This design was run with modified .lib files in place of the original ASAP7 PDK's. Gate delays, capacitances and power were changed (see the excerpt below), so these are not the results of the original ASAP7. The PDK's .lef, .gds and wire RC files are unchanged.

`src/rtl/nbody_pkg.sv`:
```
// nbody_pkg -- shared types and helpers for the N-body engine.
//   body_t      : packed body record {x, y, vx, vy, mass}, 80 bits, x in the MSBs.
//                 Position/velocity fields are signed Q-format 16-bit, mass is unsigned.
//   S16_MAX/MIN : clamp limits for signed 16-bit fields.
//   sat16       : clamps a 33-bit signed value into the signed 16-bit range.
//   neg_sat16   : saturating negation (-32768 maps to 32767).
// Shared by the integrator, the force calculator and the simulation top.
package nbody_pkg;

   typedef struct packed {
      logic signed [15:0] x;
      logic signed [15:0] y;
      logic signed [15:0] vx;
      logic signed [15:0] vy;
      logic        [15:0] mass;
   } body_t;

   localparam logic signed [15:0] S16_MAX = 16'sh7FFF;
   localparam logic signed [15:0] S16_MIN = 16'sh8000;

   function automatic logic signed [15:0] sat16(input logic signed [32:0] v);
      if (v > 33'sd32767) begin
         return S16_MAX;
      end else if (v < -33'sd32768) begin
         return S16_MIN;
      end
      return v[15:0];
   endfunction

   function automatic logic signed [15:0] neg_sat16(input logic signed [15:0] v);
      if (v == S16_MIN) begin
         return S16_MAX;
      end
      return -v;
   endfunction

endpackage

```
`src/rtl/body_integrator_if.sv`:
```
// body_integrator_if -- streaming handshake bundle around the integrator.
//   in_valid/in_ready   : input record handshake
//   in_body             : body record to integrate
//   in_fx/in_fy         : signed 32-bit accumulated force sums
//   out_valid/out_ready : output record handshake
//   out_body            : integrated body record
// Modports: master = producer of records / consumer of results,
//           slave  = the integrator itself.
interface body_integrator_if;
   import nbody_pkg::*;

   logic               in_valid;
   logic               in_ready;
   body_t              in_body;
   logic signed [31:0] in_fx;
   logic signed [31:0] in_fy;
   logic               out_valid;
   logic               out_ready;
   body_t              out_body;

   modport master (
      output in_valid, in_body, in_fx, in_fy, out_ready,
      input  in_ready, out_valid, out_body
   );

   modport slave (
      input  in_valid, in_body, in_fx, in_fy, out_ready,
      output in_ready, out_valid, out_body
   );

endinterface

```
`src/rtl/sat_add16.sv`:
```
// sat_add16 -- combinational signed 16-bit + signed 32-bit saturating adder.
//   a     : signed 16-bit operand
//   b     : signed 32-bit operand
//   sum   : a + b clamped to [-32768, 32767]
//   clamp : high when the exact sum fell outside the 16-bit range
// The sum is formed at 33 bits so no intermediate overflow is possible.
module sat_add16
   import nbody_pkg::*;
(
   input  logic signed [15:0] a,
   input  logic signed [31:0] b,
   output logic signed [15:0] sum,
   output logic               clamp
);

   logic signed [32:0] wide;

   assign wide  = $signed({{17{a[15]}}, a}) + $signed({b[31], b});
   assign sum   = sat16(wide);
   assign clamp = (wide > 33'sd32767) || (wide < -33'sd32768);

endmodule

```
`src/rtl/body_integrator.sv`:
```
// body_integrator -- semi-implicit Euler update of one body per cycle.
//   clk         : system clock
//   reset       : synchronous, active-high; flushes all in-flight records
//   bus         : body_integrator_if.slave (in/out valid-ready streams)
//   clear_flags : clears sat_flag (a coincident new saturation wins)
//   sat_flag    : sticky, set when any velocity or position update clamps
//   out_count   : output handshakes, wraps modulo 2^CNT_W
// Pipeline: S1 registers body and dv = f >>> DT_SHIFT, S2 registers the
// clamped velocities, S3 registers the clamped positions (this is out_body).
// All stages advance together on adv = !out_valid || out_ready.
// Optional feature: define NBODY_BOUNCE_EN to reflect velocity on a clamped
// position (reflecting walls); otherwise velocity is left unchanged.
module body_integrator
   import nbody_pkg::*;
#(
   parameter int DT_SHIFT  = 4,
   parameter int POS_SHIFT = 2,
   parameter int CNT_W     = 8
) (
   input  logic               clk,
   input  logic               reset,
   body_integrator_if.slave   bus,
   input  logic               clear_flags,
   output logic               sat_flag,
   output logic [CNT_W-1:0]   out_count
);

   logic adv;
   assign adv          = !bus.out_valid || bus.out_ready;
   assign bus.in_ready = adv;

   logic  s1_valid, s2_valid, s3_valid;
   body_t s1_body, s2_body, s3_body;
   body_t s2_next, s3_next;

   logic signed [31:0] in_f      [2];
   logic signed [31:0] s1_dvel   [2];
   logic signed [15:0] vel_in    [2];
   logic signed [15:0] vel_new   [2];
   logic signed [15:0] vel_s2    [2];
   logic signed [15:0] pos_in    [2];
   logic signed [31:0] dpos      [2];
   logic signed [15:0] pos_new   [2];
   logic signed [15:0] vel_out   [2];
   logic [1:0]         vel_clamp;
   logic [1:0]         pos_clamp;

   assign in_f[0]   = bus.in_fx;
   assign in_f[1]   = bus.in_fy;
   assign vel_in[0] = s1_body.vx;
   assign vel_in[1] = s1_body.vy;
   assign vel_s2[0] = s2_body.vx;
   assign vel_s2[1] = s2_body.vy;
   assign pos_in[0] = s2_body.x;
   assign pos_in[1] = s2_body.y;

   genvar gi;
   generate
      for (gi = 0; gi < 2; gi++) begin : g_axis
         // Arithmetic shift floors toward -inf, so tiny negative forces still nudge velocity.
         always_ff @(posedge clk) begin
            if (adv) begin
               s1_dvel[gi] <= in_f[gi] >>> DT_SHIFT;
            end
         end

         sat_add16 u_vel (
            .a     (vel_in[gi]),
            .b     (s1_dvel[gi]),
            .sum   (vel_new[gi]),
            .clamp (vel_clamp[gi])
         );

         // Shift at 16 bits then sign-extend into the adder's wide operand.
         assign dpos[gi] = 32'(vel_s2[gi] >>> POS_SHIFT);

         sat_add16 u_pos (
            .a     (pos_in[gi]),
            .b     (dpos[gi]),
            .sum   (pos_new[gi]),
            .clamp (pos_clamp[gi])
         );

`ifdef NBODY_BOUNCE_EN
         assign vel_out[gi] = pos_clamp[gi] ? neg_sat16(vel_s2[gi]) : vel_s2[gi];
`else
         assign vel_out[gi] = vel_s2[gi];
`endif
      end
   endgenerate

   always_comb begin
      s2_next    = s1_body;
      s2_next.vx = vel_new[0];
      s2_next.vy = vel_new[1];
   end

   always_comb begin
      s3_next    = s2_body;
      s3_next.x  = pos_new[0];
      s3_next.y  = pos_new[1];
      s3_next.vx = vel_out[0];
      s3_next.vy = vel_out[1];
   end

   // Data registers only need an enable; valids and the visible output are reset.
   always_ff @(posedge clk) begin
      if (adv) begin
         s1_body <= bus.in_body;
         s2_body <= s2_next;
      end
   end

   always_ff @(posedge clk) begin
      if (reset) begin
         s1_valid <= 1'b0;
         s2_valid <= 1'b0;
         s3_valid <= 1'b0;
         s3_body  <= '0;
      end else if (adv) begin
         s1_valid <= bus.in_valid;
         s2_valid <= s1_valid;
         s3_valid <= s2_valid;
         s3_body  <= s3_next;
      end
   end

   assign bus.out_valid = s3_valid;
   assign bus.out_body  = s3_body;

   // Clamps on stale data in empty stages are masked by the stage valid.
   logic sat_set;
   assign sat_set = adv && ((s1_valid && (|vel_clamp)) || (s2_valid && (|pos_clamp)));

   always_ff @(posedge clk) begin
      if (reset) begin
         sat_flag <= 1'b0;
      end else if (sat_set) begin
         sat_flag <= 1'b1;
      end else if (clear_flags) begin
         sat_flag <= 1'b0;
      end
   end

   always_ff @(posedge clk) begin
      if (reset) begin
         out_count <= '0;
      end else if (bus.out_valid && bus.out_ready) begin
         out_count <= out_count + 1'b1;
      end
   end

endmodule

```
`src/flat_wrapper.sv`:
```
// flat-port wrapper written by rule: the top's interface ports become plain ports
module body_integrator_flat import nbody_pkg::*;
#(
   parameter int DT_SHIFT  = 4,
   parameter int POS_SHIFT = 2,
   parameter int CNT_W     = 8
)
  (clk, reset, clear_flags, sat_flag, out_count, bus_in_valid, bus_in_body, bus_in_fx, bus_in_fy, bus_out_ready, bus_in_ready, bus_out_valid, bus_out_body);
  body_integrator_if bus_i ();
  input  logic clk;
  input  logic reset;
  input  logic clear_flags;
  output logic sat_flag;
  output logic [CNT_W-1:0] out_count;
  input wire logic [$bits(bus_i.in_valid)-1:0] bus_in_valid;
  input wire logic [$bits(bus_i.in_body)-1:0] bus_in_body;
  input wire logic [$bits(bus_i.in_fx)-1:0] bus_in_fx;
  input wire logic [$bits(bus_i.in_fy)-1:0] bus_in_fy;
  input wire logic [$bits(bus_i.out_ready)-1:0] bus_out_ready;
  output wire logic [$bits(bus_i.in_ready)-1:0] bus_in_ready;
  output wire logic [$bits(bus_i.out_valid)-1:0] bus_out_valid;
  output wire logic [$bits(bus_i.out_body)-1:0] bus_out_body;
  assign bus_i.in_valid = bus_in_valid;
  assign bus_i.in_body = bus_in_body;
  assign bus_i.in_fx = bus_in_fx;
  assign bus_i.in_fy = bus_in_fy;
  assign bus_i.out_ready = bus_out_ready;
  assign bus_in_ready = bus_i.in_ready;
  assign bus_out_valid = bus_i.out_valid;
  assign bus_out_body = bus_i.out_body;
  body_integrator #(.DT_SHIFT(DT_SHIFT), .POS_SHIFT(POS_SHIFT), .CNT_W(CNT_W)) u_core (.clk(clk), .reset(reset), .bus(bus_i), .clear_flags(clear_flags), .sat_flag(sat_flag), .out_count(out_count));
endmodule
```
`config.mk`:
```
export PLATFORM = asap7
export DESIGN_NAME = body_integrator_flat
export DESIGN_NICKNAME = d
export VERILOG_FILES = /design/src/rtl/nbody_pkg.sv /design/src/rtl/body_integrator_if.sv /design/src/rtl/sat_add16.sv /design/src/rtl/body_integrator.sv /design/src/flat_wrapper.sv
export SDC_FILE = /design/constraint.sdc
export NUM_CORES = 1
export LEC_CHECK = 0
export ABC_AREA = 1
export BUFFER_PORTS_ARGS = -buffer_cell BUFx2_ASAP7_75t_R
export CAP_MARGIN = 40
export CORE_MARGIN = 2
export CORE_UTILIZATION = 25
export CORNER = WC
export CTS_BUF_LIST = BUFx4_ASAP7_75t_R
export DETAILED_ROUTE_END_ITERATION = 10
export PLACE_DENSITY = 0.5
export REMOVE_ABC_BUFFERS = 1
export SKIP_LAST_GASP = 1
export SYNTH_ARGS = -nofsm -noshare
export SYNTH_HDL_FRONTEND = slang
export SYNTH_HIERARCHICAL = 1
export SYNTH_MINIMUM_KEEP_SIZE = 0
export SYNTH_SLANG_ARGS = --single-unit
export TNS_END_PERCENT = 5
export WC_NLDM_LIB_FILES = /design/modified/asap7sc7p5t_AO_RVT_SS_nldm_211120.lib /design/modified/asap7sc7p5t_INVBUF_RVT_SS_nldm_220122.lib /design/modified/asap7sc7p5t_OA_RVT_SS_nldm_211120.lib /design/modified/asap7sc7p5t_SIMPLE_RVT_SS_nldm_211120.lib /design/modified/asap7sc7p5t_SEQ_RVT_SS_nldm_220123.lib
```
`constraint.sdc`:
```
# times in ps, capacitances in fF
create_clock -name clk -period 3220 [get_ports clk]
set_input_delay 161 -clock clk [delete_from_list [all_inputs] [get_ports clk]]
set_output_delay 161 -clock clk [all_outputs]
set_load 1 [all_outputs]
```
`asap7_excerpts/config.mk`:
```
# Some lines of asap7/config.mk
# The design's config.mk overrides what is set with ?=.
export DONT_USE_CELLS          = *x1p*_ASAP7* *xp*_ASAP7*
export DONT_USE_CELLS          += SDF* ICG*
export IO_PLACER_H             ?= M4
export IO_PLACER_V             ?= M5
export PLACE_DENSITY ?= 0.60
export MIN_ROUTING_LAYER       ?= M2
export MIN_CLK_ROUTING_LAYER   ?= M4
export MAX_ROUTING_LAYER       ?= M7
```
`asap7_excerpts/tech.lef`:
```
# Some lines of asap7/lef/asap7_tech_1x_201209.lef
LAYER M2
  TYPE ROUTING ;
  DIRECTION HORIZONTAL ;
  WIDTH 0.018 ;
  PITCH 0.045 0.036 ;
END M2
LAYER M3
  TYPE ROUTING ;
  DIRECTION VERTICAL ;
  PITCH 0.036 ;
  WIDTH 0.018 ;
END M3
LAYER M4
  TYPE ROUTING ;
  DIRECTION HORIZONTAL ;
  PITCH 0.048 ;
  WIDTH 0.024 ;
END M4
LAYER M5
  TYPE ROUTING ;
  DIRECTION VERTICAL ;
  PITCH 0.048 ;
  WIDTH 0.024 ;
END M5
LAYER M6
  TYPE ROUTING ;
  DIRECTION HORIZONTAL ;
  PITCH 0.064 ;
  WIDTH 0.032 ;
END M6
LAYER M7
  TYPE ROUTING ;
  DIRECTION VERTICAL ;
  PITCH 0.064 ;
  WIDTH 0.032 ;
  TYPE ROUTING ;
  DIRECTION VERTICAL ;
END M7
# Some lines of asap7/lef/asap7sc7p5t_28_R_1x_220121a.lef
SITE asap7sc7p5t
  CLASS CORE ;
  SIZE 0.054 BY 0.270 ;
END asap7sc7p5t
```
`asap7_excerpts/setRC.tcl`:
```
# Some lines of asap7/setRC.tcl
# kohm/um and fF/um, for estimates until the routed wires are extracted.
set_layer_rc -layer M2 -resistance 4.62311E-02 -capacitance 1.84542E-01
set_layer_rc -layer M3 -resistance 3.63251E-02 -capacitance 1.53955E-01
set_layer_rc -layer M4 -resistance 2.03083E-02 -capacitance 1.89434E-01
set_layer_rc -layer M5 -resistance 1.93005E-02 -capacitance 1.71593E-01
set_layer_rc -layer M6 -resistance 1.18619E-02 -capacitance 1.76146E-01
set_layer_rc -layer M7 -resistance 1.25311E-02 -capacitance 1.47030E-01
set_wire_rc -signal -resistance 3.23151E-02 -capacitance 1.73323E-01
set_wire_rc -clock -resistance 5.13971E-02 -capacitance 1.44549E-01
```
`asap7_excerpts/modified/cells.lib`:
```
/* Modified .lib (not the original ASAP7 values) */
/* Excerpt of the modified library that the flow read. Cells: for some kinds of gate, the type with
   the most instances after synthesis (run 1). Some cells of the worst setup path after synthesis
   (run 1) are included. Delay tables are given for some arcs of that path, cut to the rows and
   columns near its slews and loads. Of an arc's conditions, only those that set its delay on the
   path are kept. The other tables are samples, cut to their first index points. All files have the
   units and conditions of the first. Other cells, attributes and tables are omitted. */
/* /design/modified/asap7sc7p5t_AO_RVT_SS_nldm_211120.lib (modified) */
library (asap7sc7p5t_AO_RVT_SS_nldm_211120) {
  delay_model : table_lookup;
  capacitive_load_unit (1,ff);
  leakage_power_unit : "1pW";
  time_unit : "1ps";
  voltage_unit : "1V";
  input_threshold_pct_fall : 50;
  input_threshold_pct_rise : 50;
  nom_voltage : 0.63;
  output_threshold_pct_fall : 50;
  output_threshold_pct_rise : 50;
  slew_lower_threshold_pct_fall : 10;
  slew_lower_threshold_pct_rise : 10;
  slew_upper_threshold_pct_fall : 90;
  slew_upper_threshold_pct_rise : 90;
  lu_table_template (delay_template_7x7_x1) {
    variable_1 : input_net_transition;
    variable_2 : total_output_net_capacitance;
  }
  cell (AO21x1_ASAP7_75t_R) {
    area : 0.08748;
    leakage_power () {
      value : 829.696;
    }
    pin (Y) {
      direction : output;
      function : "(A1 * A2) + (B)";
    }
    pin (A1) {
      direction : input;
      capacitance : 0.42704;
    }
    pin (A2) {
      direction : input;
      capacitance : 0.438449;
    }
    pin (B) {
      direction : input;
      capacitance : 0.439187;
    }
  }
  cell (AOI21x1_ASAP7_75t_R) {
    area : 0.11664;
    pin (Y) {
      direction : output;
      function : "(!A1 * !B) + (!A2 * !B)";
      timing () {
        related_pin : "A2";
        timing_sense : negative_unate;
        timing_type : combinational;
        cell_rise (delay_template_7x7_x1) {
          index_1 ("20, 40, 80");
          index_2 ("0.36, 0.72, 1.44");
          values ( \
            "19.873, 22.7747, 28.3671", \
            "24.1532, 27.6389, 34.1186", \
            "29.8653, 34.2218, 42.3003" \
          );
        }
      }
    }
    pin (A1) {
      direction : input;
      capacitance : 0.854443;
    }
    pin (A2) {
      direction : input;
      capacitance : 0.734842;
    }
    pin (B) {
      direction : input;
      capacitance : 0.88507;
    }
  }
}
/* /design/modified/asap7sc7p5t_INVBUF_RVT_SS_nldm_220122.lib (modified) */
library (asap7sc7p5t_INVBUF_RVT_SS_nldm_211120) {
  lu_table_template (delay_template_7x7_x1) {
    variable_1 : input_net_transition;
    variable_2 : total_output_net_capacitance;
  }
  cell (BUFx12f_ASAP7_75t_R) {
    area : 0.26244;
    pin (Y) {
      direction : output;
      function : "A";
      timing () {
        related_pin : "A";
        timing_sense : positive_unate;
        timing_type : combinational;
        cell_fall (delay_template_7x7_x1) {
          index_1 ("20, 40");
          index_2 ("5.76, 11.52, 23.04");
          values ( \
            "29.6405, 33.1909, 39.1106", \
            "36.6233, 40.2552, 46.2125" \
          );
        }
      }
    }
    pin (A) {
      direction : input;
      capacitance : 2.17579;
    }
  }
  cell (BUFx2_ASAP7_75t_R) {
    area : 0.0729;
    leakage_power () {
      value : 1188.12;
    }
    pin (Y) {
      direction : output;
      function : "A";
    }
    pin (A) {
      direction : input;
      capacitance : 0.5065;
    }
  }
  cell (INVx1_ASAP7_75t_R) {
    area : 0.04374;
    leakage_power () {
      value : 304.078;
    }
    pin (Y) {
      direction : output;
      function : "!A";
      timing () {
        related_pin : "A";
        timing_sense : negative_unate;
        timing_type : combinational;
        cell_fall (delay_template_7x7_x1) {
          index_1 ("80, 160");
          index_2 ("0.72, 1.44, 2.88");
          values ( \
            "33.6722, 44.8343, 61.1986", \
            "45.5659, 60.979, 83.5284" \
          );
        }
      }
    }
    pin (A) {
      direction : input;
      capacitance : 0.625067;
    }
  }
}
/* /design/modified/asap7sc7p5t_OA_RVT_SS_nldm_211120.lib (modified) */
library (asap7sc7p5t_OA_RVT_SS_nldm_211120) {
  lu_table_template (delay_template_7x7_x1) {
    variable_1 : input_net_transition;
    variable_2 : total_output_net_capacitance;
  }
  power_lut_template (power_template_7x7_x1) {
    variable_1 : input_transition_time;
    variable_2 : total_output_net_capacitance;
  }
  cell (OAI21x1_ASAP7_75t_R) {
    area : 0.11664;
    leakage_power () {
      value : 973.697;
    }
    pin (Y) {
      direction : output;
      function : "(!A1 * !A2) + (!B)";
      timing () {
        related_pin : "A2";
        timing_sense : negative_unate;
        timing_type : combinational;
        cell_fall (delay_template_7x7_x1) {
          index_1 ("10, 20, 40, 80");
          index_2 ("0.72, 1.44");
          values ( \
            "14.7059, 18.5137", \
            "17.7554, 21.7175", \
            "22.4737, 27.0476", \
            "29.3149, 35.2718" \
          );
        }
      }
      internal_power () {
        related_pin : "B";
        when : "(!A1 * A2)";
        rise_power (power_template_7x7_x1) {
          index_1 ("5, 10");
          index_2 ("0.72, 1.44");
          values ( \
            "0.20825, 0.210856", \
            "0.204549, 0.207149" \
          );
        }
      }
    }
    pin (A1) {
      direction : input;
      capacitance : 0.945981;
    }
    pin (A2) {
      direction : input;
      capacitance : 0.804418;
    }
    pin (B) {
      direction : input;
      capacitance : 1.07416;
    }
  }
}
/* /design/modified/asap7sc7p5t_SIMPLE_RVT_SS_nldm_211120.lib (modified) */
library (asap7sc7p5t_SIMPLE_RVT_SS_nldm_211120) {
  lu_table_template (delay_template_7x7_x1) {
    variable_1 : input_net_transition;
    variable_2 : total_output_net_capacitance;
  }
  power_lut_template (power_template_7x7_x1) {
    variable_1 : input_transition_time;
    variable_2 : total_output_net_capacitance;
  }
  cell (AND2x2_ASAP7_75t_R) {
    area : 0.08748;
    leakage_power () {
      value : 2055.2;
    }
    pin (Y) {
      direction : output;
      function : "(A * B)";
    }
    pin (A) {
      direction : input;
      capacitance : 0.420646;
    }
    pin (B) {
      direction : input;
      capacitance : 0.460965;
    }
  }
  cell (AND2x4_ASAP7_75t_R) {
    area : 0.1458;
    pin (Y) {
      direction : output;
      function : "(A * B)";
      timing () {
        related_pin : "A";
        timing_sense : positive_unate;
        timing_type : combinational;
        cell_fall (delay_template_7x7_x1) {
          index_1 ("10, 20, 40");
          index_2 ("2.88, 5.76");
          values ( \
            "25.7268, 29.7006", \
            "28.744, 32.7081", \
            "34.9911, 38.921" \
          );
        }
      }
    }
    pin (A) {
      direction : input;
      capacitance : 0.895644;
    }
    pin (B) {
      direction : input;
      capacitance : 0.859981;
    }
  }
  cell (FAx1_ASAP7_75t_R) {
    area : 0.20412;
    leakage_power () {
      value : 2586.66;
    }
    pin (CON) {
      direction : output;
      function : "(!A * !B) + (!A * !CI) + (!B * !CI)";
    }
    pin (SN) {
      direction : output;
      function : "(A * B * !CI) + (A * !B * CI) + (!A * B * CI) + (!A * !B * !CI)";
      timing () {
        related_pin : "CON";
        timing_sense : negative_unate;
        timing_type : combinational_rise;
        when : "(!A * !B * CI)";
        cell_rise (delay_template_7x7_x1) {
          index_1 ("80, 160, 320");
          index_2 ("1.44, 2.88");
          values ( \
            "43.3329, 58.7828", \
            "56.6441, 77.7032", \
            "73.7163, 102.153" \
          );
        }
      }
    }
    pin (A) {
      direction : input;
      capacitance : 1.21062;
    }
    pin (B) {
      direction : input;
      capacitance : 1.32463;
    }
    pin (CI) {
      direction : input;
      capacitance : 1.00519;
    }
  }
  cell (NAND2x1_ASAP7_75t_R) {
    area : 0.08748;
    leakage_power () {
      value : 866.915;
    }
    pin (Y) {
      direction : output;
      function : "(!A) + (!B)";
    }
    pin (A) {
      direction : input;
      capacitance : 0.684425;
    }
    pin (B) {
      direction : input;
      capacitance : 0.684089;
    }
  }
  cell (NAND2x2_ASAP7_75t_R) {
    area : 0.1458;
    pin (Y) {
      direction : output;
      function : "(!A) + (!B)";
      timing () {
        related_pin : "A";
        timing_sense : negative_unate;
        timing_type : combinational;
        cell_rise (delay_template_7x7_x1) {
          index_1 ("40, 80");
          index_2 ("2.88, 5.76");
          values ( \
            "38.9153, 50.4436", \
            "52.5052, 67.3562" \
          );
        }
      }
    }
    pin (A) {
      direction : input;
      capacitance : 1.3255;
    }
    pin (B) {
      direction : input;
      capacitance : 1.4141;
    }
  }
  cell (NOR2x1_ASAP7_75t_R) {
    area : 0.08748;
    leakage_power () {
      value : 568.063;
    }
    pin (Y) {
      direction : output;
      function : "(!A * !B)";
      internal_power () {
        related_pin : "B";
        rise_power (power_template_7x7_x1) {
          index_1 ("5, 10, 20");
          index_2 ("0.72, 1.44");
          values ( \
            "0.153994, 0.156235", \
            "0.149865, 0.152554", \
            "0.146535, 0.148722" \
          );
        }
      }
    }
    pin (A) {
      direction : input;
      capacitance : 0.836782;
    }
    pin (B) {
      direction : input;
      capacitance : 0.850532;
    }
  }
  cell (NOR3x1_ASAP7_75t_R) {
    area : 0.16038;
    pin (Y) {
      direction : output;
      function : "(!A * !B * !C)";
      timing () {
        related_pin : "B";
        timing_sense : negative_unate;
        timing_type : combinational;
        cell_fall (delay_template_7x7_x1) {
          index_1 ("80, 160, 320");
          index_2 ("0.72, 1.44, 2.88");
          values ( \
            "31.7625, 37.0064, 45.745", \
            "44.4247, 51.5041, 63.3384", \
            "63.5638, 73.1422, 89.1986" \
          );
        }
      }
    }
    pin (A) {
      direction : input;
      capacitance : 1.10062;
    }
    pin (B) {
      direction : input;
      capacitance : 1.06689;
    }
    pin (C) {
      direction : input;
      capacitance : 1.02673;
    }
  }
  cell (OR2x2_ASAP7_75t_R) {
    area : 0.08748;
    leakage_power () {
      value : 1349.9;
    }
    pin (Y) {
      direction : output;
      function : "(A) + (B)";
    }
    pin (A) {
      direction : input;
      capacitance : 0.458843;
    }
    pin (B) {
      direction : input;
      capacitance : 0.472216;
    }
  }
  cell (OR3x1_ASAP7_75t_R) {
    area : 0.08748;
    pin (Y) {
      direction : output;
      function : "(A) + (B) + (C)";
      timing () {
        related_pin : "A";
        timing_sense : positive_unate;
        timing_type : combinational;
        cell_rise (delay_template_7x7_x1) {
          index_1 ("10, 20, 40");
          index_2 ("0.72, 1.44");
          values ( \
            "15.537, 19.1637", \
            "18.1125, 21.72", \
            "22.0965, 25.7327" \
          );
        }
      }
    }
    pin (A) {
      direction : input;
      capacitance : 0.532704;
    }
    pin (B) {
      direction : input;
      capacitance : 0.495576;
    }
    pin (C) {
      direction : input;
      capacitance : 0.496081;
    }
  }
  cell (XNOR2x1_ASAP7_75t_R) {
    area : 0.17496;
    pin (Y) {
      direction : output;
      function : "(A * B) + (!A * !B)";
      timing () {
        related_pin : "B";
        timing_sense : positive_unate;
        timing_type : combinational;
        when : "A";
        cell_rise (delay_template_7x7_x1) {
          index_1 ("80, 160, 320");
          index_2 ("1.44, 2.88");
          values ( \
            "45.6711, 51.2247", \
            "56.7192, 62.5366", \
            "72.5075, 78.7472" \
          );
        }
      }
    }
    pin (A) {
      direction : input;
      capacitance : 1.29558;
    }
    pin (B) {
      direction : input;
      capacitance : 1.30379;
    }
  }
  cell (XNOR2x2_ASAP7_75t_R) {
    area : 0.16038;
    leakage_power () {
      value : 2951.96;
    }
    pin (Y) {
      direction : output;
      function : "(A * B) + (!A * !B)";
    }
    pin (A) {
      direction : input;
      capacitance : 0.839038;
    }
    pin (B) {
      direction : input;
      capacitance : 0.798676;
    }
  }
}
/* /design/modified/asap7sc7p5t_SEQ_RVT_SS_nldm_220123.lib (modified) */
library (asap7sc7p5t_SEQ_RVT_SS_nldm_220123) {
  lu_table_template (delay_template_7x7) {
    variable_1 : input_net_transition;
    variable_2 : total_output_net_capacitance;
  }
  power_lut_template (passive_power_template_7x1) {
    variable_1 : input_transition_time;
  }
  cell (DFFHQNx1_ASAP7_75t_R) {
    area : 0.2916;
    leakage_power () {
      value : 1542.64;
    }
    pin (QN) {
      direction : output;
      function : "IQN";
      timing () {
        related_pin : "CLK";
        timing_sense : non_unate;
        timing_type : rising_edge;
        cell_fall (delay_template_7x7) {
          index_1 ("5, 10");
          index_2 ("0.72, 1.44");
          values ( \
            "69.6327, 78.024", \
            "71.4638, 79.8507" \
          );
        }
      }
    }
    pin (CLK) {
      direction : input;
      capacitance : 0.379642;
      internal_power () {
        when : "(!D * !QN)";
        fall_power (passive_power_template_7x1) {
          index_1 ("5, 10, 20");
          values ( \
            "0.419711, 0.417755, 0.413945" \
          );
        }
      }
    }
    pin (D) {
      direction : input;
      capacitance : 0.446017;
    }
    ff (IQN,IQNN) {
      clocked_on : "CLK";
      next_state : "!D";
    }
  }
}
```
(results with the modified .lib)
# [After elaboration in Yosys (flattened, before gate mapping)]
# Memories as Yosys holds them, arrays and structs flattened.
# Index checks and enable logic that the tools add are counted.
# Widths: inputs -> output; s select.
[classes] n_addsub=5 muxes=24 n_lt_le_gt_ge=8 n_reduce_logical=14
[ops] op="$mux 16" n=12
[ops] op="$gt 33x16->1 const B" n=4
[ops] op="$lt 33x16->1 const B" n=4
[ops] op="$add 16x32->33" n=2
[ops] op="$add 16x14->17" n=2
[ops] op="$mux 1" n=12
[ops] op="$add 8x1->8 const B" n=1
[ops] op="$logic_or 1x1->1" n=6
[ops] op="$logic_and 1x1->1" n=4
[ops] op="$reduce_or 2->1" n=2
[ops] op="$reduce_bool 2->1" n=1
[ops] op="$logic_not 1->1" n=1
[word_totals] memories=1 output_inout_bits=91 in_bits=149 ff_bits=252 word_cells=72 ramBits=64
[memory_table] name="u_core.s1_dvel" depth=2 word_bits=32 rd=2 rd_ports_with_merged_regs=0 write_ports=2 line_no="body_integrator.sv:37" rtl="logic signed [31:0] s1_dvel [2];"

# [Depth between registers and ports, before layout]
# Gate-level depths: netlist (run 1).
[logic_depth] depth_word=8 mapped_depth=25 depth_no_buf=23

# [Cells and area by module]
# Netlist (run 1), hierarchy kept.
[modules_own_cells] module="sat_add16" seq_area_each_um2=0.000 cells_each=453 instances=4 area_each_um2=48.843
[modules_own_cells] module="body_integrator" seq_area_each_um2=89.813 cells_each=1280 instances=1 area_each_um2=165.687

# [Least setup slack after synthesis (run 1)]
# No wires, ideal clock.
[synth_path] path_kind="flip-flop to flip-flop" from="register u_core.s2_body (netlist bit u_core/dpos[45])" to="register u_core.sat_flag" period_less_slack_ps=1483.5 arrival_ps=1453.2 stages_incl_launch_ff=24 path_buffers=2 setup_ps=30.3 required_ps=3189.7 slack_ps=1736.5 path_cell_list="DFFHQNx1 INVx1 XNOR2x1 INVx1 NAND2x2 NOR2x1 AND2x4 OAI21x1 NAND3x2 NOR2x1 OR3x1 AND2x2 FAx1 NOR3x1 NAND2x1 NOR2x1 NAND2x1 OAI21x1 BUFx6f BUFx12f OAI21x1 OA21x2 AOI21x1 AOI21x1"
[synth_via] elab_chain_len=8 word_cells_on_any_way=10 classes_between="add/sub: 1; order compare: 2; mux: 1; reduce/logical: 6"
[synth_lines] item="start, declared" line_no="body_integrator.sv:33" rtl="body_t s1_body, s2_body, s3_body;"
[synth_lines] item="start signal, assigned" line_no="body_integrator.sv:110" rtl="s2_body <= s2_next;"
[synth_lines] item="$add 16x14->17 *" line_no="sat_add16.sv:18" rtl="assign wide = $signed({{17{a[15]}}, a}) + $signed({b[31], b});"
[synth_lines] item="$gt 33x16->1 / $lt 33x16->1 (equally long branches)" line_no="sat_add16.sv:20" rtl="assign clamp = (wide > 33'sd32767) || (wide < -33'sd32768);"
[synth_lines] item="$logic_or 1x1->1 *" line_no="sat_add16.sv:20"
[synth_lines] item="via u_core.pos_clamp[0]" line_no="body_integrator.sv:46" rtl="logic [1:0] pos_clamp;"
[synth_lines] item="$reduce_or 2->1 *" line_no="body_integrator.sv:133" rtl="assign sat_set = adv && ((s1_valid && (|vel_clamp)) || (s2_valid && (|pos_clamp)));"
[synth_lines] item="$logic_and 1x1->1 *" line_no="body_integrator.sv:133"
[synth_lines] item="$logic_or 1x1->1 *" line_no="body_integrator.sv:133"
[synth_lines] item="$logic_and 1x1->1 *" line_no="body_integrator.sv:133"
[synth_lines] item="$mux 1 / $reduce_bool 2->1 (equally long branches)"
[synth_lines] item="end signal, assigned" line_no="body_integrator.sv:137" rtl="sat_flag <= 1'b0;"
[synth_lines] item="end signal, assigned" line_no="body_integrator.sv:139" rtl="sat_flag <= 1'b1;"
[synth_lines] item="end signal, assigned" line_no="body_integrator.sv:141" rtl="sat_flag <= 1'b0;"
[synth_lines] item="end, declared" line_no="body_integrator.sv:24" rtl="output logic sat_flag,"
# Mark *: on every way through the listed nets, which the timed path passes. The rest lies on a longest branch.
# A chain may end at the register's enable or synchronous reset.

# [Worst setup path in the final report (run 1)]
# Same ends and word-level chain as after synthesis.

# [Use of the excerpt's cells after synthesis (run 1)]
[synth_cell_usage] cell="NOR2x1" n=620 total_area_um2=54.238
[synth_cell_usage] cell="INVx1" n=370 total_area_um2=16.184
[synth_cell_usage] cell="DFFHQNx1" n=308 total_area_um2=89.813
[synth_cell_usage] cell="AO21x1" n=227 total_area_um2=19.858
[synth_cell_usage] cell="OAI21x1" n=207 total_area_um2=24.144
[synth_cell_usage] cell="NAND2x1" n=193 total_area_um2=16.884
[synth_cell_usage] cell="AND2x2" n=172 total_area_um2=15.047
[synth_cell_usage] cell="AOI21x1" n=145 total_area_um2=16.913
[synth_cell_usage] cell="XNOR2x2" n=100 total_area_um2=16.038
[synth_cell_usage] cell="NOR3x1" n=74 total_area_um2=11.868
[synth_cell_usage] cell="OR2x2" n=56 total_area_um2=4.899
[synth_cell_usage] cell="BUFx2" n=49 total_area_um2=3.572
[synth_cell_usage] cell="XNOR2x1" n=48 total_area_um2=8.398
[synth_cell_usage] cell="NAND2x2" n=32 total_area_um2=4.666
[synth_cell_usage] cell="OR3x1" n=25 total_area_um2=2.187
[synth_cell_usage] cell="BUFx12f" n=16 total_area_um2=4.199
[synth_cell_usage] cell="FAx1" n=8 total_area_um2=1.633
[synth_cell_usage] cell="AND2x4" n=8 total_area_um2=1.166
[synth_cell_usage] cell="types not in the excerpt (16)" n=434 total_area_um2=49.353
[synth_cell_usage] cell="total" n=3092 total_area_um2=361.059

# [Slew, load and delay along the worst setup path after synthesis (run 1)]
# No wires, ideal clock.
[synth_path_start] path_kind="flip-flop to flip-flop" launch_clock_arrival_ps=0.0
[synth_path_arcs] cell="DFFHQNx1" arc="CLK -> QN" edge_in_out="rise -> fall" input_transition_ps=0.0 load_fF=0.62 arc_delay_ps=66.7 t_out_ps=66.7
[synth_path_arcs] cell="INVx1" arc="A -> Y" edge_in_out="fall -> rise" input_transition_ps=29.6 load_fF=52.74 arc_delay_ps=488.0 t_out_ps=554.7
[synth_path_arcs] cell="XNOR2x1" arc="B -> Y" edge_in_out="rise -> rise" input_transition_ps=1038.6 load_fF=1.48 arc_delay_ps=143.6 t_out_ps=698.3
[synth_path_arcs] cell="INVx1" arc="A -> Y" edge_in_out="rise -> fall" input_transition_ps=131.5 load_fF=2.11 arc_delay_ps=64.7 t_out_ps=763.0
[synth_path_arcs] cell="NAND2x2" arc="A -> Y" edge_in_out="fall -> rise" input_transition_ps=71.0 load_fF=2.99 arc_delay_ps=50.0 t_out_ps=813.0
[synth_path_arcs] cell="NOR2x1" arc="B -> Y" edge_in_out="rise -> fall" input_transition_ps=55.6 load_fF=1.73 arc_delay_ps=27.6 t_out_ps=840.6
[synth_path_arcs] cell="AND2x4" arc="A -> Y" edge_in_out="fall -> fall" input_transition_ps=27.6 load_fF=2.27 arc_delay_ps=30.3 t_out_ps=870.8
[synth_path_arcs] cell="OAI21x1" arc="B -> Y" edge_in_out="fall -> rise" input_transition_ps=11.7 load_fF=1.82 arc_delay_ps=17.1 t_out_ps=887.9
[synth_path_arcs] cell="NAND3x2" arc="A -> Y" edge_in_out="rise -> fall" input_transition_ps=64.3 load_fF=1.95 arc_delay_ps=27.6 t_out_ps=915.5
[synth_path_arcs] cell="NOR2x1" arc="B -> Y" edge_in_out="fall -> rise" input_transition_ps=49.4 load_fF=1.38 arc_delay_ps=24.6 t_out_ps=940.1
[synth_path_arcs] cell="OR3x1" arc="A -> Y" edge_in_out="rise -> rise" input_transition_ps=31.6 load_fF=0.46 arc_delay_ps=19.1 t_out_ps=959.2
[synth_path_arcs] cell="AND2x2" arc="B -> Y" edge_in_out="rise -> rise" input_transition_ps=9.9 load_fF=1.00 arc_delay_ps=23.7 t_out_ps=983.0
[synth_path_arcs] cell="FAx1" arc="CI -> CON" edge_in_out="rise -> fall" input_transition_ps=16.2 load_fF=4.25 arc_delay_ps=51.3 t_out_ps=1034.2
[synth_path_arcs] cell="FAx1" arc="CON -> SN" edge_in_out="fall -> rise" input_transition_ps=309.8 load_fF=1.66 arc_delay_ps=76.9 t_out_ps=1111.1
[synth_path_arcs] cell="NOR3x1" arc="B -> Y" edge_in_out="rise -> fall" input_transition_ps=186.1 load_fF=0.66 arc_delay_ps=46.9 t_out_ps=1158.1
[synth_path_arcs] cell="NAND2x1" arc="A -> Y" edge_in_out="fall -> rise" input_transition_ps=44.6 load_fF=0.81 arc_delay_ps=34.7 t_out_ps=1192.7
[synth_path_arcs] cell="NOR2x1" arc="A -> Y" edge_in_out="rise -> fall" input_transition_ps=36.0 load_fF=0.68 arc_delay_ps=19.5 t_out_ps=1212.2
[synth_path_arcs] cell="NAND2x1" arc="B -> Y" edge_in_out="fall -> rise" input_transition_ps=18.2 load_fF=0.80 arc_delay_ps=20.9 t_out_ps=1233.2
[synth_path_arcs] cell="OAI21x1" arc="A2 -> Y" edge_in_out="rise -> fall" input_transition_ps=27.2 load_fF=1.12 arc_delay_ps=21.8 t_out_ps=1254.9
[synth_path_arcs] cell="BUFx6f" arc="A -> Y" edge_in_out="fall -> fall" input_transition_ps=77.7 load_fF=8.62 arc_delay_ps=52.9 t_out_ps=1307.8
[synth_path_arcs] cell="BUFx12f" arc="A -> Y" edge_in_out="fall -> fall" input_transition_ps=24.7 load_fF=10.74 arc_delay_ps=34.4 t_out_ps=1342.2
[synth_path_arcs] cell="OAI21x1" arc="B -> Y" edge_in_out="fall -> rise" input_transition_ps=17.7 load_fF=0.47 arc_delay_ps=13.6 t_out_ps=1355.8
[synth_path_arcs] cell="OA21x2" arc="A1 -> Y" edge_in_out="rise -> rise" input_transition_ps=78.9 load_fF=0.73 arc_delay_ps=58.2 t_out_ps=1414.0
[synth_path_arcs] cell="AOI21x1" arc="A2 -> Y" edge_in_out="rise -> fall" input_transition_ps=19.7 load_fF=0.73 arc_delay_ps=17.8 t_out_ps=1431.8
[synth_path_arcs] cell="AOI21x1" arc="A2 -> Y" edge_in_out="fall -> rise" input_transition_ps=23.8 load_fF=0.45 arc_delay_ps=21.4 t_out_ps=1453.2
[synth_capture] arrival_ps=1453.2 required_ps=3189.7 slack_ps=1736.5

(results with the modified .lib)
==> results of run 1 <==
-- cell usage after synthesis (2+ instances only) --
cell type	instances	area share
AOI21x1	145	0.047
FAx1	8	0.0045
NAND2x2	32	0.013
XOR2x2	60	0.027
NOR3x2	4	0.0032
BUFx2	49	0.0099
XNOR2x1	48	0.023
OR3x1	25	0.0061
NAND2x1	193	0.047
AND3x1	12	0.0029
AND2x2	172	0.042
BUFx3	24	0.0058
DFFHQNx1	308	0.25
NAND3x2	4	0.0032
XNOR2x2	100	0.044
XOR2x1	4	0.0019
OR2x2	56	0.014
AO21x1	227	0.055
NOR2x1	620	0.15
BUFx12f	16	0.012
OA21x2	206	0.058
NOR2x2	41	0.017
OAI21x1	207	0.067
INVx1	370	0.045
AND2x4	8	0.0032
BUFx6f	12	0.0048
BUFx4f	2	0.00065
INVx2	53	0.0086
NAND3x1	5	0.0022
INVx3	4	0.00081
NOR3x1	74	0.033
-- state kept, by name, indices dropped and copies added, names as in the netlist --
name / flops
u_core/pos_in: 32
u_core/bus.out_body: 80
u_core/sat_flag: 1
u_core/s2_valid: 1
u_core/s1_body: 80
u_core/s1_valid: 1
u_core/out_count: 8
u_core/s1_dvel: 56
u_core/dpos: 28
u_core/bus.out_valid: 1
u_core/s2_body: 20
-- worst paths after layout --
kind,startpoint,end,depth (start not counted)
worst max-delay path,u_core/dpos[45],u_core/sat_flag,22
worst min-delay path,bus_in_fx[4],u_core/s1_dvel[0][0],2
worst max register to register,u_core/dpos[45],u_core/sat_flag,22
worst min register to register,u_core/out_count[3],u_core/out_count[3],1
-- cells by family (layout without fill, tap and decap cells) --
logic type	Yosys count	in the layout
xor gates and xnor gates	212	212
DFF	308	308
buffers and inverters	531	856
adders and majority gates	8	8
and+or+nand+nor	1246	1246
AOI/OAI and AO/OA	787	787
-- final cells by class --
class / count / area share
repair buffers: 327 / 0.0615
well taps: 351 / 0.0261
inverters: 428 / 0.0510
multi-input cells: 2253 / 0.610
flip-flops and latches: 308 / 0.229
clock buffers: 70 / 0.0182
clock inverters: 31 / 0.00449
-- metrics by stage --
stage	total power (W)	util	instance area, um2	setup WS [ps]
after floorplan	0.000232	-	349	1641
after global placement	0.000255	0.264	379	2026
after detailed placement	0.000255	0.264	379	2019
after CTS	0.000319	0.270	387	2002
after global routing	0.000333	0.274	393	1943
final	0.000314	0.274	393	2017
-- worst max-delay path, delay by kind of cell, from the launching register on --
family                     cells  cell delay [ps]
and+or+nand+nor               11              291
adders and majority gates      1              133
DFF                            1               95
buffers and inverters          4              374
AOI/OAI and AO/OA              5              185
xor gates and xnor gates       1               92
-- power by group --
group          leakage [nW]  internal [W]  switching [W]  total (W)
clock network          81.7     0.0000297      0.0000332  0.0000629
registers               463     0.0000945     0.00000336  0.0000984
logic                  1940     0.0000580      0.0000929   0.000153
total                  2480      0.000182       0.000129   0.000314
-- layer usage --
layer,wire [um],global-route usage,vias to the layer above
M1,-,-,10200
M2,3900,0.139,12700
M3,3980,0.113,608
M4,492,0.0181,213
M5,292,0.0145,0
M6,0,0,0
M7,0,0,-
==> key figures, run 1 <==
Timing
  • Worst slew pin tran: 252 ps
  • Final setup viols: 0
  • Post-layout min period: 1203 ps
  • Fin. max-slew vios: 0
  • RSZ-0062 raised after global routing: false
  • Hold Vio Cnt, Final: 0
  • Final period util: 0.374
  • Relative slew margins: 0.213
  • Hold slack: 31.8 ps
  • Sum Neg Setup Slack: 0 ps
  • F_max: 831 MHz
  • Clk_skew: 18.9 ps

Worst setup path
  • CP Cell Sequence: INVx4, BUFx2, XNOR2x2, NOR2x1, NAND2x1, NOR2x1, INVx2, NOR3x1, NOR2x1, OR3x1, AND2x2, FAx1, NOR3x1, NAND2x1, NOR2x1, NAND2x1, OAI21x1, BUFx2, OAI21x1, OA21x2, AOI21x1, AOI21x1
  • Startpoint Class: register
  • CP max stage delay: 146 ps
  • FF-to-FF setup slack: 2017 ps
  • CP max stage cell: BUFx2
  • WP data arrival: 1357 ps
  • Worst setup EP type: register
  • Setup CP Type: reg -> reg
  • Critical Path RT: 3374 ps
  • Crit Path Max Fanout: 32
  • Crit-path most repeated cell: NOR2x1

Clocking
  • Setup repair bufs after CTS: 0
  • Sink Count: 308
  • CTS tree: done
  • Worst-Skew Late Latency: 170 ps
  • Gates resized, CTS repair: 0
  • TritonCTS buffer count: 58
  • Clk root buf: BUFx4
  • Post-CTS Hold Buffers: 0
  • H-Tree Depth: 2
  • Clock Pin Slew Worst Setup and Hold Paths: 29 ps
  • Max clock buf depth: 3

Job
  • Max_cap viols: 0

Placement
  • Placer Congestion: 0.563
  • Detailed Place HPWL: 7070 um
  • PortBufs: 231
  • DP Cell Count: 3,593

Power and ir drop
  • VDD IR max: 0.000286 V
  • Power per cell area: 799 mW/mm2
  • Leak: 2480 nW

Synthesis
  • Ys flop type: DFFHQNx1
  • Adder-Cell Fraction of Synth Area: 0.00452
  • Largest family of logic cells by synthesized area: simple AND/OR/NAND/NOR gates
  • Synthesized area: 361 um2
  • Warnings from Yosys: 37
  • Avg Cell Area, Syn: 0.117 um2
  • Async S/R FF share, synth: 0
  • Yosys reg bits: 308
  • Post-synthesis compound-gate area fraction: 0.228
  • Cell count after synthesis: 3,092
  • Post-synthesis simple-gate area fraction: 0.335
  • Synthesized-area fraction occupied by xor and xnor cells: 0.0963
  • Post-synth cell types: 34
  • Register area share after synthesis: 0.249

Routing
  • DR WL/cell: 2.30 um
  • DRC viols: 0
  • First DRT Iteration DRCs: 345
  • Vias/cell: 6.27
  • 1st-pass router iterations: 4
  • Routed WL: 8670 um
  • Vias: 23,600
  • Final antenna-violating net count: 0

Global route
  • Total GRT Usage: 0.0583
  • First-pass GRT wire length: 12,800 um
  • Vias in the first global route: 21,700
  • GR Overflow Total: 0
  • Largest net degree at the start of global routing: 98

Finish
  • FF/Latch Area: 89.8 um2
  • Multi-input logic area: 240 um2
  • Area Growth Syn to Fin: 8.81%
  • Fillcell total: 6,822
  • Most common cell after layout, fill and taps aside: NOR2x1
  • Most frequent cells in the layout: NOR2x1, INVx1, BUFx2, DFFHQNx1, AO21x1
  • Final nets: 3,533
  • Layout Cells excl Fill: 3,768
  • Share of cells above drive strength 1: 0.340
  • Final antenna diode count: 0

Die
  • Chip height: 42.0 um
  • IO Pins: 240
  • Core Footprint: 0.00143 mm2
  • Die W: 42.0 um
  • Rows: 140
  • Starting Density: 0.252
  • Die area: 0.00176 mm2

Run status
  • Status: completed

Min path
  • Hold WC Path Type: in -> reg
Note: power is estimated with default switching activity, not from simulation.
==> run 2, diff against run 1 <==
- ABC_AREA: 1 -> 0
- PLACE_DENSITY: 0.5 -> 0.52
- clock period: 3220 -> 990 ps (I/O delays scaled with it)
(results with the modified .lib)
==> run 2 against run 1 <==
- the run now ends with setup timing unresolved
- maximum frequency increased by 13%
- non-clock buffer count increased by 761
- wire length decreased by 1.6%
- utilization increased by 4.6 points
- clock power increased to 3.3 times the previous value
- via count increased by 6.9%
- critical endpoint unchanged
- largest cell class unchanged
- largest power group unchanged
- highest routed layer unchanged
==> key figures, run 2 <==
Worst setup path
  • Family with the most delay on the worst path: compound AO/OA/AOI/OAI gates
  • WP buf/inv: 1
  • Crit-path most repeated cell: OA21x2
  • CP max stage cell: FAx1
  • CP Cell Sequence: INVx1, OA211x2, AO21x1, AO221x1, OA31x2, AO221x2, OAI21x1, NAND2x2, OR4x2, AO21x1, OAI21x1, FAx1, OR3x1, OR4x1, OR5x1, OA21x2, AO21x2, OA21x2, OA21x2, OA21x2
  • Critical Path RT: 1140 ps
  • Startpoint Class: register
  • Crit Path Max Fanout: 3
  • CP max stage delay: 92 ps
  • WP data arrival: 1212 ps
  • Setup CP Type: reg -> reg
  • Worst setup EP type: register

Timing
  • Final setup viols: 61
  • Post-layout min period: 1062 ps
  • Setup WS post-layout: -72.0 ps
  • Clk_skew: 16.9 ps
  • Relative slew margins: 0.126
  • RSZ-0062 raised after global routing: true
  • F_max: 942 MHz
  • Worst slew pin tran: 280 ps
  • Fin. max-slew vios: 0
  • Final period util: 1.07
  • Hold Vio Cnt, Final: 0

Die
  • Core Footprint: 0.00124 mm2
  • Rows: 130
  • Starting Density: 0.253
  • IO Pins: 240
  • Die W: 39.4 um
  • Chip height: 39.4 um
  • Die area: 0.00155 mm2

Clocking
  • H-Tree Depth: 2
  • Clk root buf: BUFx4
  • TritonCTS buffer count: 58
  • Sink Count: 308
  • Clock Pin Slew Worst Setup and Hold Paths: 26 ps
  • Max clock buf depth: 3
  • Worst-Skew Late Latency: 168 ps
  • CTS tree: done

Power and ir drop
  • Leak: 2940 nW
  • Power per cell area: 2430 mW/mm2
  • VDD IR max: 0.000745 V

Job
  • Max_cap viols: 0

Global route
  • Total GRT Usage: 0.0642
  • Largest net degree at the start of global routing: 118
  • First-pass GRT wire length: 12,800 um
  • GR Overflow Total: 0
  • Vias in the first global route: 23,000

Synthesis
  • Most common cell in the netlist: DFFHQNx1
  • Top cells by area, synth: DFFHQNx1, AO21x1, AND2x2
  • Synthesized area: 314 um2
  • Cell count after synthesis: 2,596
  • Register area share after synthesis: 0.286
  • Warnings from Yosys: 37
  • Async S/R FF share, synth: 0
  • Ys flop type: DFFHQNx1
  • Post-synth top area share: 0.286
  • Yosys reg bits: 308
  • Avg Cell Area, Syn: 0.121 um2
  • Yosys top cell by area: DFFHQNx1
  • Top post-synthesis cells by count: DFFHQNx1, AO21x1, INVx1, AND2x2, BUFx2
  • Post-synth cell types: 49

Routing
  • Vias/cell: 6.47
  • DR WL/cell: 2.18 um
  • Routed WL: 8530 um
  • First DRT Iteration DRCs: 685
  • DRC viols: 0
  • Final antenna-violating net count: 0
  • 1st-pass router iterations: 4
  • Vias: 25,300

Finish
  • Final nets: 3,694
  • Share of cells above drive strength 1: 0.574
  • Core Util, Final: 0.320
  • Multi-input logic area: 194 um2
  • Final antenna diode count: 0
  • FF/Latch Area: 89.8 um2
  • Layout Cells excl Fill: 3,905
  • Fillcell total: 6,124
  • Most common cell after layout, fill and taps aside: BUFx2
  • Most frequent cells in the layout: BUFx2, DFFHQNx1, AO21x1, INVx1, AND2x2
  • Area Growth Syn to Fin: 26.4%

Placement
  • PortBufs: 231
  • DP Cell Count: 3,228
  • Worst slack, placed: -68.7 ps
  • Detailed Place HPWL: 6420 um
  • Placer Congestion: 0.564

Run status
  • Failing checks: setup timing
  • Status: complete, but fails checks

Min path
  • Hold WC Path Type: in -> reg
## run 2: cell count changes in the layout (fill, tap and decap cells not counted), sizes merged, moves of 84 or more
cell / delta
AO21: +127
AOI21: -116
BUF: +766
INV: -133
NAND2: -84
NOR2: -571
OA21: -114
OA211: +133
OAI21: -181
## run 2: worst paths after layout
path                                         start                 to  slack, ps  cells after the start
worst min register to register   u_core/s1_body[7]  u_core/s2_body[7]         78                      1
worst min-delay path                bus_in_body[3]  u_core/s1_body[3]         27                      6
worst max-delay path            u_core/s1_body[39]    u_core/sat_flag        -72                     20
worst max register to register  u_core/s1_body[39]    u_core/sat_flag        -72                     20
## run 2: worst min-delay path, delay by kind of cell
| family | cells | cell delay, ps |
|---|---|---|
| compound gates | 1 | 36 |
| buf+inv | 5 | 131 |
## run 2: kinds of logic (layout without fill, tap and decap cells)
| logic type | after synthesis | in the layout | synth area share |
|---|---|---|---|
| AOI/OAI and AO/OA | 743 | 744 | 0.257 |
| xor gates and xnor gates | 222 | 222 | 0.114 |
| adders and majority gates | 37 | 37 | 0.0173 |
| buffers and inverters | 507 | 1489 | 0.0955 |
| DFF | 308 | 308 | 0.286 |
| and+or+nand+nor | 779 | 779 | 0.230 |
## run 2: stage by stage
stage / power, W / hold WS, ps / instance area (um2) / TNS (ps)
3_5_place_dp: 0.000736 / 81.4 / 345 / -3056
4_1_cts: 0.000977 / 2.87 / 396 / -2603
5_1_grt: 0.00102 / 0.0296 / 397 / -5081
3_3_place_gp: 0.000736 / 81.1 / 345 / -2491
6_report: 0.000966 / 26.7 / 397 / -2258
2_1_floorplan: 0.000637 / 41.8 / 297 / -166104
## run 2: what timing repair did
item                       CTS  global route
setup buffers               11             1
gates resized for setup      8             0
hold endpoints to repair   145             3
hold buffers               559             3
gates cloned                 1             0
setup endpoints to repair   61            61
pin swaps                   39             4
## run 2: cell type report
type,instances,share of cell area
multi-input combinational,1782,0.490
sequential,308,0.226
timing repair buffer,1088,0.203
inverter,299,0.0347
tap,326,0.0240
clock buffer,75,0.0193
clock inverter,27,0.00346
## run 2: power by group
part	internal (W)	switching, W	total, W
Combinational	0.000228	0.000204	0.000434
Sequential	0.000308	0.0000135	0.000322
Clock	0.000101	0.000108	0.000210
## run 2: routing by layer
layer | vias up | track usage | wire length [um]
M3 | 849 | 0.127 | 3980
M6 | 0 | 0 | 0
M2 | 13500 | 0.152 | 3750
M7 | - | 0 | 0
M4 | 227 | 0.0170 | 512
M1 | 10700 | - | -
M5 | 0 | 0.0152 | 287
==> run 3, diff against run 2 <==
- CORE_ASPECT_RATIO: not set -> 1.5
(results with the modified .lib)
==> run 3 against run 2 <==
- the run still ends with setup timing unresolved
- flip-flop and latch count did not move
- final area increased by 0.39%
- final cell count rose by 1.7%
- critical endpoint is now u_core/bus.out_body[49]
==> key figures, run 3 (same netlist as run 2, synthesis figures left out) <==
Finish
  • Final antenna diode count: 0
  • Share of cells above drive strength 1: 0.576
  • FF/Latch Area: 89.8 um2
  • Multi-input logic area: 194 um2
  • Most frequent cells in the layout: BUFx2, DFFHQNx1, AO21x1, INVx1, AND2x2
  • Fillcell total: 6,100
  • Final instance area: 398 um2
  • Final nets: 3,687
  • Most common cell after layout, fill and taps aside: BUFx2
  • Area Growth Syn to Fin: 26.9%

Clocking
  • H-Tree Depth: 2
  • Clock Pin Slew Worst Setup and Hold Paths: 28 ps
  • Worst-Skew Late Latency: 161 ps
  • Clk root buf: BUFx4
  • Max clock buf depth: 3
  • Sink Count: 308
  • CTS tree: done
  • TritonCTS buffer count: 54

Die
  • Core Footprint: 0.00125 mm2
  • Die area: 0.00156 mm2
  • IO Pins: 240
  • Die W: 32.9 um
  • Rows: 160
  • Chip height: 47.4 um
  • Starting Density: 0.252

Power and ir drop
  • Leak: 2930 nW
  • VDD IR max: 0.000596 V
  • Power per cell area: 2410 mW/mm2
  • Power share of the combinational group: 0.451
  • Switching power total: 0.000321 W
  • Clock share of power: 0.214
  • Final Power: 0.000959 W
  • Flop pwr share: 0.336
  • Int Power: 0.000635 W
  • Switching share of power: 0.335

Timing
  • F_max: 955 MHz
  • Relative slew margins: 0.214
  • Clk_skew: 13.8 ps
  • Final period util: 1.06
  • Hold Vio Cnt, Final: 0
  • Worst slew pin tran: 252 ps
  • Setup WS post-layout: -56.8 ps
  • Fin. max-slew vios: 0
  • RSZ-0062 raised after global routing: true
  • Sum Neg Setup Slack: -1697 ps
  • Final setup viols: 61
  • Post-layout min period: 1047 ps

Global route
  • Largest net degree at the start of global routing: 98
  • Total GRT Usage: 0.0640
  • GR Overflow Total: 0
  • First-pass GRT wire length: 12,800 um
  • Vias in the first global route: 23,700

Routing
  • First DRT Iteration DRCs: 572
  • DR WL/cell: 2.15 um
  • 1st-pass router iterations: 4
  • DRC viols: 0
  • Final antenna-violating net count: 0
  • Routed M4 length: 544 um
  • Vias/cell: 6.29
  • DR WL M3: 4220 um
  • Wl on M2: 3540 um
  • Vias: 25,000
  • Routed WL: 8560 um

Placement
  • PortBufs: 231
  • Detailed Place HPWL: 6490 um
  • Worst slack, placed: -56.6 ps
  • Area after DPL: 348 um2
  • Placer Congestion: 0.571

Worst setup path
  • Critical Path RT: 1130 ps
  • Crit Path Max Fanout: 8
  • Family with the most delay on the worst path: compound AO/OA/AOI/OAI gates
  • Worst setup EP type: register
  • CP max stage cell: FAx1
  • Setup CP Type: reg -> reg
  • WP buf/inv: 1
  • CP max stage delay: 94 ps
  • Startpoint Class: register
  • Crit-path most repeated cell: OA211x2
  • CP Cell Sequence: INVx2, OA211x2, AO21x1, AO221x1, OA31x2, AO221x1, OAI21x1, NAND2x1, OR4x1, AO21x1, OAI21x1, FAx1, OA211x2, AND5x1, AND5x1, AO21x2, AO21x2, OR2x2, OA211x2
  • WP data arrival: 1187 ps

Run status
  • Failing checks: setup timing
  • Status: complete, but fails checks

Job
  • Max_cap viols: 0

Min path
  • Hold WC Path Type: in -> reg
run 3: timing repair:
action	4_1_cts	5_1_grt
pin swaps	14	3
setup buffers	5	2
gates resized for setup	3	5
endpoints found under the hold margin	147	6
hold buffers	554	6
gates cloned	1	1
setup endpoints to repair	61	61
run 3: worst reg2reg max path, delay by kind of cell (launching register included):
kind            cells  stage delay (ps)
flops               1               82
buf+inv             1               27
compound gates     12              616
fa+ha+maj           1               94
simple gates        5              207
run 3: layout make-up:
cell class                      instances  share of cell area
Multi-Input combinational cell       1782               0.487
Sequential cell                       308               0.226
Timing Repair Buffer                 1085               0.201
Inverter                              299              0.0346
Tap cell                              401              0.0294
Clock buffer                           75              0.0192
Clock inverter                         21             0.00293
run 3: power by group through the flow:
stage	clock [W]	sequential (W)	combinational [W]
after floorplan	0	0.000328	0.000308
after global placement	0	0.000330	0.000404
after detailed placement	0	0.000330	0.000405
after CTS	0.000214	0.000322	0.000436
after global routing	0.000224	0.000324	0.000461
final	0.000205	0.000322	0.000432
run 3: through the flow:
stage / hold WS [ps] / cells / util
final: 32.0 / 3971 / 0.320
after global routing: 3.85 / 3971 / 0.320
after CTS: 0.000611 / 3962 / 0.319
after detailed placement: 78.9 / 3306 / 0.279
after global placement: 78.6 / 3306 / 0.279
after floorplan: 41.8 / 2388 / -
run 3: final timing paths:
path / from / end / slack (ps) / cells after the start
worst max-delay path: u_core/dpos[8] / u_core/bus.out_body[49] / -57 / 19
worst min-delay path: bus_in_body[34] / u_core/s1_body[34] / 32 / 6
worst max register to register: u_core/dpos[8] / u_core/bus.out_body[49] / -57 / 19
worst min register to register: u_core/s1_body[0] / u_core/s2_body[0] / 77 / 1
run 3: per-layer routing:
metal	vias to the layer above	GRT usage	part of all wire
M1	10700	-	-
M2	13400	0.143	0.41
M3	743	0.135	0.49
M4	183	0.0172	0.064
M5	0	0.0145	0.029
M6	0	0	0
M7	-	0	0
